[src/rtl/can_pkg.sv]
// Shared types for the CAN transmit arbiter: FSM states, identifier and
// CMD word layouts.
package can_pkg;

  typedef logic [28:0] can_id_t;
  typedef logic [31:0] can_cmd_t;

  typedef enum logic [2:0] {
    S_IDLE      = 3'd0,
    S_START     = 3'd1,
    S_WAIT_RISE = 3'd2,
    S_WAIT_FALL = 3'd3,
    S_RESP      = 3'd4
  } state_t;

  // CMD word field positions
  localparam int CMD_QDIV_MSB  = 31;
  localparam int CMD_QDIV_LSB  = 24;
  localparam int CMD_PROP_MSB  = 23;
  localparam int CMD_PROP_LSB  = 18;
  localparam int CMD_SEG1_MSB  = 17;
  localparam int CMD_SEG1_LSB  = 12;
  localparam int CMD_DLEN_MSB  = 11;
  localparam int CMD_DLEN_LSB  = 8;
  localparam int CMD_FMT_BIT   = 7;
  localparam int CMD_FTYPE_MSB = 6;
  localparam int CMD_FTYPE_LSB = 5;
  localparam int CMD_RSVD_MSB  = 4;

endpackage

[src/rtl/can_id_prio.sv]
// Combinational lowest-identifier picker; ties resolve to the lowest index
// because only a strictly smaller id displaces the current winner.
module can_id_prio
  import can_pkg::*;
#(
  parameter int NREQ = 4,
  parameter int IW   = 2
) (
  input  logic                   [NREQ-1:0] req,
  input  logic                   [NREQ-1:0] mask,
  input  can_id_t [NREQ-1:0]                ids,
  output logic                              valid,
  output logic                   [IW-1:0]   index
);

  can_id_t best_id;

  always_comb begin
    valid   = 1'b0;
    index   = '0;
    best_id = '0;
    for (int i = 0; i < NREQ; i++) begin
      if (req[i] && !mask[i] && (!valid || ids[i] < best_id)) begin
        valid   = 1'b1;
        index   = IW'(i);
        best_id = ids[i];
      end
    end
  end

endmodule

[src/rtl/can_xmit_arb.sv]
// Arbitrates mailbox transmit requests by lowest CAN id, hands the winner's
// fields to the transmitter and reports done/err back to that mailbox.
module can_xmit_arb
  import can_pkg::*;
#(
  parameter int NREQ     = 4,
  parameter int BUSY_TMO = 16
) (
  input  logic                     HCLK,
  input  logic                     HRESET,
  input  logic      [NREQ-1:0]     req,
  input  can_id_t   [NREQ-1:0]     req_id,
  input  logic      [NREQ-1:0][63:0] req_data,
  input  can_cmd_t  [NREQ-1:0]     req_cmd,
  output logic      [NREQ-1:0]     done,
  output logic      [NREQ-1:0]     err,
  output logic                     startXmit,
  output logic      [63:0]         xmitdata,
  output logic      [7:0]          quantaDiv,
  output logic      [5:0]          propQuanta,
  output logic      [5:0]          seg1Quanta,
  output logic      [3:0]          datalen,
  output logic                     format,
  output logic      [1:0]          frameType,
  output can_id_t                  id,
  input  logic                     busy,
  output logic                     active,
  output state_t                   state
);

  localparam int IW    = $clog2(NREQ);
  localparam int CNT_W = $clog2(BUSY_TMO + 1);

  logic [NREQ-1:0]  mask;
  logic [IW-1:0]    sel;
  logic [IW-1:0]    pick_idx;
  logic             pick_valid;
  logic [CNT_W-1:0] cnt;
  logic [NREQ-1:0]  sel_bit;
  can_cmd_t         pick_cmd;
  logic             unused_rsvd;

  can_id_prio #(.NREQ(NREQ), .IW(IW)) u_prio (
    .req   (req),
    .mask  (mask),
    .ids   (req_id),
    .valid (pick_valid),
    .index (pick_idx)
  );

  assign sel_bit     = NREQ'(1) << sel;
  assign pick_cmd    = req_cmd[pick_idx];
  assign unused_rsvd = ^pick_cmd[CMD_RSVD_MSB:0];

  // Handshake: startXmit is high for the single cycle after START; busy is
  // level-sampled (high may already be present), and the done/err pulse is
  // high exactly while the FSM sits in RESP.
  always_ff @(posedge HCLK or negedge HRESET) begin
    if (!HRESET) begin
      state      <= S_IDLE;
      done       <= '0;
      err        <= '0;
      startXmit  <= 1'b0;
      active     <= 1'b0;
      mask       <= '0;
      sel        <= '0;
      cnt        <= '0;
      xmitdata   <= '0;
      quantaDiv  <= '0;
      propQuanta <= '0;
      seg1Quanta <= '0;
      datalen    <= '0;
      format     <= 1'b0;
      frameType  <= '0;
      id         <= '0;
    end else begin
      done      <= '0;
      err       <= '0;
      startXmit <= 1'b0;
      case (state)
        S_IDLE: begin
          // The mask only spans the one IDLE cycle after a response
          mask <= '0;
          if (pick_valid) begin
            sel        <= pick_idx;
            xmitdata   <= req_data[pick_idx];
            id         <= req_id[pick_idx];
            quantaDiv  <= pick_cmd[CMD_QDIV_MSB:CMD_QDIV_LSB];
            propQuanta <= pick_cmd[CMD_PROP_MSB:CMD_PROP_LSB];
            seg1Quanta <= pick_cmd[CMD_SEG1_MSB:CMD_SEG1_LSB];
            datalen    <= pick_cmd[CMD_DLEN_MSB:CMD_DLEN_LSB];
            format     <= pick_cmd[CMD_FMT_BIT];
            frameType  <= pick_cmd[CMD_FTYPE_MSB:CMD_FTYPE_LSB];
            active     <= 1'b1;
            state      <= S_START;
          end else begin
            active <= 1'b0;
          end
        end
        S_START: begin
          startXmit <= 1'b1;
          cnt       <= CNT_W'(BUSY_TMO);
          state     <= S_WAIT_RISE;
        end
        S_WAIT_RISE: begin
          if (busy) begin
            state <= S_WAIT_FALL;
          end else if (cnt == '0) begin
            err   <= sel_bit;
            state <= S_RESP;
          end else begin
            cnt <= cnt - CNT_W'(1);
          end
        end
        S_WAIT_FALL: begin
          if (!busy) begin
            done  <= sel_bit;
            state <= S_RESP;
          end
        end
        S_RESP: begin
          mask   <= sel_bit;
          active <= 1'b0;
          state  <= S_IDLE;
        end
        default: begin
          mask   <= '0;
          active <= 1'b0;
          state  <= S_IDLE;
        end
      endcase
    end
  end

endmodule

[config.mk]
export PLATFORM = ihp-sg13g2
export DESIGN_NAME = can_xmit_arb
export DESIGN_NICKNAME = d
export VERILOG_FILES = /design/src/rtl/can_pkg.sv /design/src/rtl/can_id_prio.sv /design/src/rtl/can_xmit_arb.sv
export SDC_FILE = /design/constraint.sdc
export NUM_CORES = 1
export LEC_CHECK = 0
export ABC_AREA = 1
export BUFFER_PORTS_ARGS = -buffer_cell sg13g2_buf_4
export CAP_MARGIN = 20
export CORE_ASPECT_RATIO = 0.8
export CORE_MARGIN = 17
export CORE_UTILIZATION = 30
export CTS_CLUSTER_SIZE = 4
export DETAILED_ROUTE_END_ITERATION = 8
export GPL_TIMING_DRIVEN = 0
export PLACE_DENSITY = 0.54
export SLEW_MARGIN = 30
export SYNTH_ARGS = -nofsm -noshare
export SYNTH_HDL_FRONTEND = slang
export SYNTH_SLANG_ARGS = --single-unit
[constraint.sdc]
create_clock -name HCLK -period 4.4 [get_ports HCLK]
set_input_delay 0.22 -clock HCLK [delete_from_list [all_inputs] [get_ports HCLK]]
set_output_delay 0.22 -clock HCLK [all_outputs]
set_load 0.05 [all_outputs]
==> impl_results.md, run 1 <==
- CP most frequent cell: nand2_2
- WL final: about 110000 um
- Worst Skew: 0.0242 ns
- Final min period: 5.60 ns
- # IOs: 640
- Worst slack at placement: -4.69 ns
- Syn_area_per_cell: 12.5 um2
- DRT Pass-1 Iters: 7
- Antenna viol nets, final: 0
- Warnings, synthesis: 1
- Synth area leaders: dfrbpq_1 (26%), nand2_2 (19%), nand2_1 (15%)
- Buffers & Inverters on Critical Path: 27
- Top cell family by delay on the critical path: simple AND/OR/NAND/NOR gates
- Sequential element share of the synthesized area: 0.257
- Placed Area: 37700 um2
- Worst Tran Pin Value: 0.481 ns
- 1st-iter DRT viols: 1219
- # setup viols final: 122
- DRC: 0
- Die area: between 100000 and 150000 um2
- Syn Std Cell Area: between 20000 and 30000 um2
- Max-cap viol count: 0
- Core ar.: 90700 um2
- DIE HEIGHT: 305 um
- Fin. max-slew vios: 0
- Max frequency: 0.179 GHz
- CTS tree: done
- Total track usage: 0.126
- CP endpoint kind: flop
- Final Hold Viols: 0
- Tcrit/Tclk final: 1.27
- Setup TNS: -137.53 ns
- Clk root buf: buf_16
- Initial Util: 0.303
- Most frequent cells in the layout: buf_4 (641), nand2_2 (548), nand2_1 (502)
- Layout area overhead: 61.2%
- Syn Inst Count: 2201
- CP Class: reg -> reg
- Max Buffers Root-to-Sink: 3
- Clock Latency Late Sink: 0.32 ns
- Via Count: about 18000
- CP arrival: about 5.8 ns
- Vias per cell: 5.72
- Proportion of netlist area held by the largest area contributor: 0.257
- Failing checks: fanout limit, setup timing
- Clock slew at reported path FFs: 0.02 ns
- Synth area leader: dfrbpq_1
- Std-Cell Rows: 71
- Chip width: 372 um
- Max_slew headroom: 0.808
- Initial antenna violation count: 0
- Stages on worst setup path: 65
- Reg2reg path depth: 65
- Gr ovfl total: 0
- Status: finished, violations left
- Peak VDD IR: 14.3 mV
- Final net count: 3720
- Crit-path max FO: 8
- Pwr dens: 308 nW/um2
- HPWL after DPL: 94500 um
- Unique masters post-synth: 38
- CP peak stage delay: around 0.28 ns
- Max-fanout violation count: 2
- Routed length per instance: 35.0 um
- Well Taps: 0
- Net count after synthesis: approximately 2700
- IO buf count: about 620
- Vias in the first global route: 18700
- Hold path cells: 2
- CTS Buf Count: 49
- First-pass GRT wire length: 156000 um
- Hold buffer count at cts: 0
- CTS sink count: 144
- CP max-delay cell: a221oi_1
- Hold Crit Class: in -> reg
- H-tree Lvls: 5
- RSZ-0062 raised after global routing: true
- Type of origin of the critical path: flop
- Commonest non-fill, non-tap cell in the layout: buf_4
- Share of cells above drive strength 1: 0.473
- P_leak: 3.35 uW
- Gpl congestion: 0.518
- WP data required: 4.58 ns
- Flops & latches, synth: approximately 140
- Setup ws final: -1.20 ns
- Post-route cell area: roughly 44000 um2
- Largest net degree at the start of global routing: 17
[sequential cells by signal, summed over array words and instances, names as in the netlist, 5 cells and up]
signal	flops
xmitdata	64
seg1Quanta	6
cnt	5
id	29
quantaDiv	8
propQuanta	6
[what timing repair did]
| item | in CTS | in global routing |
|---|---|---|
| setup endpoints to repair | 122 | 122 |
| hold endpoints to repair | 0 | 0 |
| gates cloned | 0 | 0 |
| pin swaps | 143 | 110 |
| setup buffers | 162 | 38 |
| gates resized for setup | 290 | 89 |
[power by group]
| group | internal, uW | switching (uW) | total [uW] |
|---|---|---|---|
| combinational | 3860 | 4590 | 8450 |
| clock | 1620 | 659 | 2290 |
| sequential | 2700 | 212 | 2910 |
[final timing paths]
check	from	to	slack, ns
worst max-delay path	mask[0]$_DFFE_PN0N_	id[2]$_DFFE_PN0P_	-1.20
worst min-delay path	busy	err[3]$_DFF_PN0_	0.08
worst max register to register	mask[0]$_DFFE_PN0N_	id[2]$_DFFE_PN0P_	-1.20
worst min register to register	propQuanta[4]$_DFFE_PN0P_	propQuanta[4]$_DFFE_PN0P_	0.29
max in group asynchronous	HRESET	done[1]$_DFF_PN0_	2.77
min in group asynchronous	HRESET	seg1Quanta[0]$_DFFE_PN0P_	0.56
[cell usage after synthesis (all sizes together)]
cell type / instances
nand2: 1050
nand3: 254
buf: 156
o21ai: 156
dfrbpq: 144
inv: 121
nor2: 89
a21oi: 76
nor3: 32
nor4: 22
nor2b: 19
a22oi: 18
nand3b: 18
nand2b: 13
and2: 7
xnor2: 6
nand4: 5
or2: 4
and3: 3
dlygate4sd2: 3
a21o: 2
a221oi: 2
dlygate4sd1: 1
[cells by family (layout without fill, tap and decap cells)]
family / Yosys count / in the layout / synth area share
AND/OR/NAND/NOR: 1516 / 1516 / 0.504
buffers and inverters: 281 / 1307 / 0.148
AO/OA/AOI/OAI: 254 / 254 / 0.0886
flip-flops: 144 / 144 / 0.257
XOR/XNOR: 6 / 6 / 0.00317
other: 0 / 4 / 0
[layout make-up]
cell class	count	area [um2]
clock inverters	16	87.1
plain buffers	158	3600
repair buffers	963	13800
diodes	4	21.8
inverters	121	735
multi-input cells	1776	16700
fillers	5456	46400
flip-flops and latches	144	7060
clock buffers	49	2220
[through the flow]
step | hold WS (ns) | power, uW | util | instances
floorplan | 0.277 | 7640 | - | 2201
global placement | 0.287 | 9810 | 0.402 | 2819
detailed placement | 0.288 | 10200 | 0.415 | 2985
CTS | 0.0147 | 13400 | 0.479 | 3209
global route | 0.0276 | 14400 | 0.488 | 3227
finish | 0.0762 | 13600 | 0.488 | 3231
[worst reg2reg max path: cells and delay by family, from the launching register on]
kind | cells | stage delay (ns)
simple gates | 32 | 2.51
buf+inv | 27 | 2.08
compound gates | 6 | 0.72
flops | 1 | 0.20
[layer usage]
metal   GRT usage  routed length [um]  up-vias
Metal2      0.328               63000     8671
Metal3      0.181               44800      601
Metal1          -                   -     9215
Metal4    0.00806                5320        0
Metal5          0                   0        -
No activity file was read; power rests on OpenSTA's default activity.
==> run 2, diff against run 1 <==
==> constraint.sdc (replaced) <==
create_clock -name HCLK -period 5.9 [get_ports HCLK]
set_input_delay 0.295 -clock HCLK [delete_from_list [all_inputs] [get_ports HCLK]]
set_output_delay 0.295 -clock HCLK [all_outputs]
set_load 0.05 [all_outputs]
==> impl_results.md, run 2 (synthesis results as in run 1) <==
- Clock slew at reported path FFs: 0.02 ns (about the same)
- Max-cap viol count: 0 (unchanged)
- Clock Latency Late Sink: 0.32 ns (about the same)
- Crit-path max FO: 8 (unchanged)
- CP endpoint kind: flop
- WL final: 109000 um (-3.3%)
- Die area: 113000 um2 (unchanged)
- Peak VDD IR: 10.5 mV (-26%)
- Clk root buf: buf_16
- Layout area overhead: 50.1%
- Core ar.: 90700 um2 (unchanged)
- P_leak: 3.46 uW (+3.4%)
- H-tree Lvls: 5 (unchanged)
- Largest net degree at the start of global routing: 17 (unchanged)
- Largest regs: xmitdata x64, id x29, quantaDiv x8
- CP most frequent cell: buf_16
- First-pass GRT wire length: 150000 um (-3.7%)
- Std-Cell Rows: 71 (unchanged)
- Antenna viol nets, final: 0 (unchanged)
- Vias in the first global route: 18014 (-3.7%)
- IO buf count: 618 (unchanged)
- HPWL after DPL: 94500 um (unchanged)
- CP Class: reg -> reg
- Final min period: 5.59 ns (-0.00444 ns)
- Total track usage: 0.121 (-0.00436)
- Max Buffers Root-to-Sink: 3 (unchanged)
- Fill cell count: 5676 (+4.0%)
- Max-fanout violation count: 2 (unchanged)
- Inst Count DP: 2985 (unchanged)
- Pwr dens: 230 nW/um2 (-25%)
- Gpl congestion: 0.518 (unchanged)
- Gr ovfl total: 0 (unchanged)
- CP peak stage delay: 0.20 ns (-0.08 ns)
- Chip width: 372 um (unchanged)
- Final Hold Viols: 0 (unchanged)
- CTS Buf Count: 49 (unchanged)
- CTS sink count: 144 (unchanged)
- Reg with most FFs: xmitdata
- Status: finished, violations left
- Commonest non-fill, non-tap cell in the layout: buf_4
- CP arrival: 5.79 ns (about the same)
- Well Taps: 0 (unchanged)
- Final Util: 0.455 (-0.0336)
- Hold Crit Class: in -> reg
- RSZ-0062 raised after global routing: false
- Failing checks: fanout limit
- # IOs: 640 (unchanged)
- DIE HEIGHT: 305 um (unchanged)
- Share of cells above drive strength 1: 0.454 (-0.0184)
- Fin. max-slew vios: 0 (unchanged)
- CP max-delay cell: a221oi_1
- WP data required: 6.10 ns (+1.52 ns)
- Vias per cell: 5.71 (-0.25%)
- Via Count: 17641 (-4.6%)
- Most frequent cells in the layout: buf_4 (639), nand2_1 (561), nand2_2 (489)
- Type of origin of the critical path: flop
- Setup TNS: 0 ns (+137.53 ns)
- DRT Pass-1 Iters: 5 (-2)
- Initial antenna violation count: 1 (+1)
- Routed length per instance: 35.4 um (+1.1%)
- Layout Cells excl Fill: 3091 (-4.3%)
- Initial Util: 0.303 (unchanged)
- CTS tree: done
- # setup viols final: 0 (-100%)
- Post-route cell area: 41300 um2 (-6.9%)
- Worst Tran Pin Value: 0.466 ns (-0.0149 ns)
- DRC: 0 (unchanged)
- Final net count: 3580 (-3.8%)
- Tcrit/Tclk final: 0.948 (-0.324)
- Flip-flop count of the largest register after layout: 64 (unchanged)
- Worst Skew: 0.0252 ns (+0.000983 ns)
- 1st-iter DRT viols: 1072 (-12%)
- Placed Area: 37700 um2 (unchanged)
- Max frequency: 0.179 GHz (about the same)
- Max_slew headroom: 0.814 (+0.00593)
[run 2: per-layer routing]
| metal | vias up | GRT usage | routed length, um |
|---|---|---|---|
| Metal2 | 8194 | 0.316 | 61000 |
| Metal4 | 12 | 0.00582 | 4870 |
| Metal3 | 497 | 0.177 | 43500 |
| Metal5 | - | 0.000602 | 104 |
| Metal1 | 8938 | - | - |
[run 2: timing repair]
item / 4_1_cts / 5_1_grt
hold buffers: 0 / 0
endpoints found under the setup margin: 122 / 122
gates cloned: 0 / 0
gates resized for setup: 88 / 67
pin swaps: 27 / 41
setup buffers: 18 / 20
[run 2: path summary, 6_finish.rpt]
check                                            end                startpoint  depth (start not counted)  slack (ns)
max                         quantaDiv[2]$_DFFE_PN0P_       mask[0]$_DFFE_PN0N_                         64        0.31
min                                 err[3]$_DFF_PN0_                      busy                          2        0.15
max reg2reg                 quantaDiv[2]$_DFFE_PN0P_       mask[0]$_DFFE_PN0N_                         64        0.31
min reg2reg                 quantaDiv[2]$_DFFE_PN0P_  quantaDiv[2]$_DFFE_PN0P_                          2        0.30
max in group asynchronous          done[1]$_DFF_PN0_                    HRESET                          7        4.18
min in group asynchronous  seg1Quanta[0]$_DFFE_PN0P_                    HRESET                          2        0.66
[run 2: power by group]
group	total [uW]	internal, uW	switching, uW
logic	5620	2370	3250
registers	2170	2010	158
clock network	1700	1210	491
[run 2: worst max-delay path: cells and delay by family (launching register included)]
family	cells	cell delay (ns)
buffers and inverters	26	2.30
AOI/OAI and AO/OA	6	0.58
and+or+nand+nor	32	2.41
DFF	1	0.19
[run 2: area by class of cell]
cell class	instances	area, um2	share of cell area
clock inverters	16	87.1	0.00211
inverters	121	733	0.0178
diodes	4	21.8	0.000528
flip-flops and latches	144	7060	0.171
multi-input cells	1776	16500	0.400
plain buffers	159	3340	0.0809
repair buffers	822	11300	0.274
clock buffers	49	2220	0.0539
[run 2: stage by stage]
step,hold slack (ns),power (uW),setup WS (ns)
floorplan,0.277,5690,1.76
global placement,0.287,7320,0.704
detailed placement,0.288,7640,-3.27
CTS,0.0897,9430,0.0138
global route,0.108,10100,0.0287
finish,0.152,9490,0.308
==> run 3, diff against run 2 <==
--- a/config.mk
+++ b/config.mk
@@ -5,7 +5,6 @@
 export SDC_FILE = /design/constraint.sdc
 export NUM_CORES = 1
 export LEC_CHECK = 0
-export ABC_AREA = 1
 export BUFFER_PORTS_ARGS = -buffer_cell sg13g2_buf_4
 export CAP_MARGIN = 20
 export CORE_ASPECT_RATIO = 0.8
==> constraint.sdc (replaced) <==
create_clock -name HCLK -period 5.25 [get_ports HCLK]
set_input_delay 0.2625 -clock HCLK [delete_from_list [all_inputs] [get_ports HCLK]]
set_output_delay 0.2625 -clock HCLK [all_outputs]
set_load 0.05 [all_outputs]
==> impl_results.md, run 3 <==
- Hold Crit Class: in -> reg
- Syn_area_per_cell: 12.9 um2 (+3.4%)
- Std-Cell Rows: 70 (-1.4%)
- Total track usage: 0.143 (+0.0220)
- Largest net degree at the start of global routing: 17 (unchanged)
- WP data required: 5.45 ns (-0.65 ns)
- Clock power share: 0.210 (+0.030)
- # setup viols final: 11 (+11)
- Core ar.: 88300 um2 (-2.7%)
- Clk root buf: buf_16
- Pwr dens: 220 nW/um2 (-4.5%)
- P_leak: 3.29 uW (-4.7%)
- Syn Inst Count: 2072 (-5.9%)
- Logic gate share of total power: 0.524 (-0.068)
- # IOs: 640 (unchanged)
- Gpl congestion: 0.575 (+11%)
- GR Util Metal4: 0.00826 (+0.00244)
- Antenna viol nets, final: 0 (unchanged)
- CTS Buf Count: 49 (unchanged)
- Most frequent cells in the layout: buf_4 (588), buf_1 (415), nand2_1 (379)
- Layout area overhead: 54.2%
- Busiest grt layer: Metal2
- Vias in the first global route: 19615 (+8.9%)
- Warnings, synthesis: 1 (unchanged)
- DRC: 0 (unchanged)
- Fin. max-slew vios: 0 (unchanged)
- Most common cell in the netlist: nand2_1
- First-pass GRT wire length: 172000 um (+15%)
- Top cell family by delay on the critical path: buffers and inverters
- Crit-path max FO: 8 (unchanged)
- Switching power share of the total: 0.398 (-0.0127)
- Commonest non-fill, non-tap cell in the layout: buf_4
- Internal power: 5460 uW (-2.4%)
- Setup ws final: -0.0759 ns (-0.384 ns)
- Max-cap viol count: 0 (unchanged)
- Final Hold Viols: 0 (unchanged)
- CP max-delay cell: or4_2
- Net count after synthesis: 2579 (-4.8%)
- Ant diodes: 0 (-4)
- Flops & latches, synth: 144 (unchanged)
- Largest regs: xmitdata x64, id x29, quantaDiv x8
- IO buf count: 558 (-9.7%)
- Metal2 Use GR: 0.351 (+0.0346)
- DIE HEIGHT: 301 um (-1.2%)
- RSZ-0062 raised after global routing: true
- Top_reg_cell synth: dfrbpq_1
- Die area: 111000 um2 (-2.4%)
- Clock Latency Late Sink: 0.32 ns (about the same)
- Placed Area: 36300 um2 (-3.7%)
- Initial antenna violation count: 0 (-1)
- Final net count: 3502 (-2.2%)
- Share of cells above drive strength 1: 0.278 (-0.176)
- Syn Std Cell Area: 26800 um2 (-2.6%)
- Initial Util: 0.303 (about the same)
- Final min period: 5.33 ns (-0.266 ns)
- Fill cell count: 5418 (-4.5%)
- Well Taps: 0 (unchanged)
- Status: finished, violations left
- CTS tree: done
- Failing checks: fanout limit, setup timing
- Max_slew headroom: 0.797 (-0.0172)
- Reg with most FFs: xmitdata
- Proportion of netlist area held by the largest area contributor: 0.264 (+0.00700)
- Synth area leaders: dfrbpq_1 (26%), nand2_1 (10%), a221oi_1 (8.5%)
- Clock slew at reported path FFs: 0.02 ns (about the same)
- Unique masters post-synth: 43 (+13%)
- Max frequency: 0.188 GHz (+5.0%)
- Via Count: 19928 (+13%)
- CP arrival: 5.52 ns (-0.27 ns)
- Routed length per instance: 42.4 um (+20%)
- Chip width: 368 um (-1.2%)
- Synth area leader: dfrbpq_1
- CP Class: reg -> reg
- Worst Tran Pin Value: 0.509 ns (+0.0432 ns)
- Tcrit/Tclk final: 1.01 (+0.0667)
- Final Util: 0.468 (+0.0126)
- CP peak stage delay: 0.29 ns (+0.09 ns)
- Register share of total power: 0.265 (+0.037)
- Vias per cell: 6.62 (+16%)
- H-tree Lvls: 5 (unchanged)
- Synth top cells by count: nand2_1 (382), buf_1 (174), o21ai_1 (158)
- Gr ovfl total: 0 (unchanged)
- CTS sink count: 144 (unchanged)
- Metal3 Resource Use GR: 0.229 (+0.0517)
- Flip-flop count of the largest register after layout: 64 (unchanged)
- Hold buffer count at cts: 0 (unchanged)
- Worst Skew: 0.0480 ns (+0.0228 ns)
- Max Buffers Root-to-Sink: 3 (unchanged)
- Type of origin of the critical path: flop
- Max-fanout violation count: 1 (-1)
- HPWL after DPL: 108000 um (+14%)
- Buffers & Inverters on Critical Path: 25 (-3.8%)
- DRT Pass-1 Iters: 5 (unchanged)
- 1st-iter DRT viols: 1965 (+83%)
- CP endpoint kind: flop
- Net Switching: 3610 uW (-7.4%)
- Post-route cell area: 41300 um2 (about the same)
- CP most frequent cell: buf_16
- Peak VDD IR: 5.88 mV (-44%)
- WL final: 127000 um (+16%)
- Sequential element share of the synthesized area: 0.264 (+0.00700)
run 3: cell types whose count changed in the layout (fill, tap and decap cells not counted), sizes merged, moves of 29 or more:
| cell | delta |
|---|---|
| nand2 | -666 |
| nand3b | +40 |
| a221oi | +155 |
| nand4 | +50 |
| nand3 | -111 |
| inv | -44 |
| a21o | +29 |
| a22oi | +110 |
| buf | +177 |
| nand2b | +82 |
| mux2 | +68 |
run 3: path summary, 6_finish.rpt:
path	slack, ns	end	start	cells after the start
setup / recovery	-0.08	xmitdata[34]$_DFFE_PN0P_	mask[0]$_DFFE_PN0N_	44
hold / removal	0.14	xmitdata[31]$_DFFE_PN0P_	req_data[223]	3
setup reg to reg	-0.08	xmitdata[34]$_DFFE_PN0P_	mask[0]$_DFFE_PN0N_	44
hold reg to reg	0.29	mask[2]$_DFFE_PN0N_	mask[2]$_DFFE_PN0N_	2
max in group asynchronous	3.81	err[3]$_DFF_PN0_	HRESET	6
min in group asynchronous	0.68	xmitdata[33]$_DFFE_PN0P_	HRESET	3
run 3: power groups by stage:
| stage | Combinational, uW | Clock, uW | Sequential, uW |
|---|---|---|---|
| after floorplan | 1820 | 0 | 3080 |
| after global placement | 4140 | 0 | 2400 |
| after detailed placement | 4410 | 0 | 2410 |
| after CTS | 4570 | 1910 | 2400 |
| after global routing | 5050 | 1970 | 2440 |
| final | 4760 | 1910 | 2410 |
run 3: layer usage:
layer	vias up	routed length [um]
Metal1	9351	-
Metal2	9582	63900
Metal3	965	55200
Metal4	30	8030
Metal5	-	269
run 3: cell type report:
class / instances / area, um2 / share of cell area
inverters: 77 / 425 / 0.0103
clock inverters: 16 / 87.1 / 0.00211
flip-flops and latches: 144 / 7060 / 0.171
multi-input cells: 1569 / 15900 / 0.386
repair buffers: 879 / 12000 / 0.290
plain buffers: 275 / 3600 / 0.0872
clock buffers: 49 / 2220 / 0.0539
run 3: logic make-up after synthesis:
family | after synthesis | share of synthesized area
buf+inv | 359 | 0.144
mux | 68 | 0.0467
flops | 144 | 0.264
simple gates | 936 | 0.304
xor+xnor | 23 | 0.0125
compound gates | 542 | 0.229
run 3: worst register-to-register path: cells and delay by family, from the launching register on:
kind                   cells  stage delay, ns
flip-flops                 1            0.24
buffers and inverters     25            2.09
AO/OA/AOI/OAI             12            1.73
AND/OR/NAND/NOR            7            1.21
run 3: what timing repair did:
| action | CTS | global route |
|---|---|---|
| gates resized for setup | 140 | 83 |
| pin swaps | 42 | 68 |
| setup buffers | 74 | 61 |
| cloned | 0 | 0 |
| setup endpoints to repair | 122 | 122 |
run 3: through the flow:
step	hold WS (ns)	setup TNS, ns	setup slack (ns)	total power [uW]	instances
global route	0.0134	-6.88	-0.177	9460	3009
floorplan	0.263	0	1.12	4900	2072
detailed placement	0.284	-244.36	-2.24	6820	2825
global placement	0.276	0	0.0434	6540	2630
CTS	0.112	0	0.00116	8880	2959
finish	0.144	-0.405	-0.0759	9070	3009
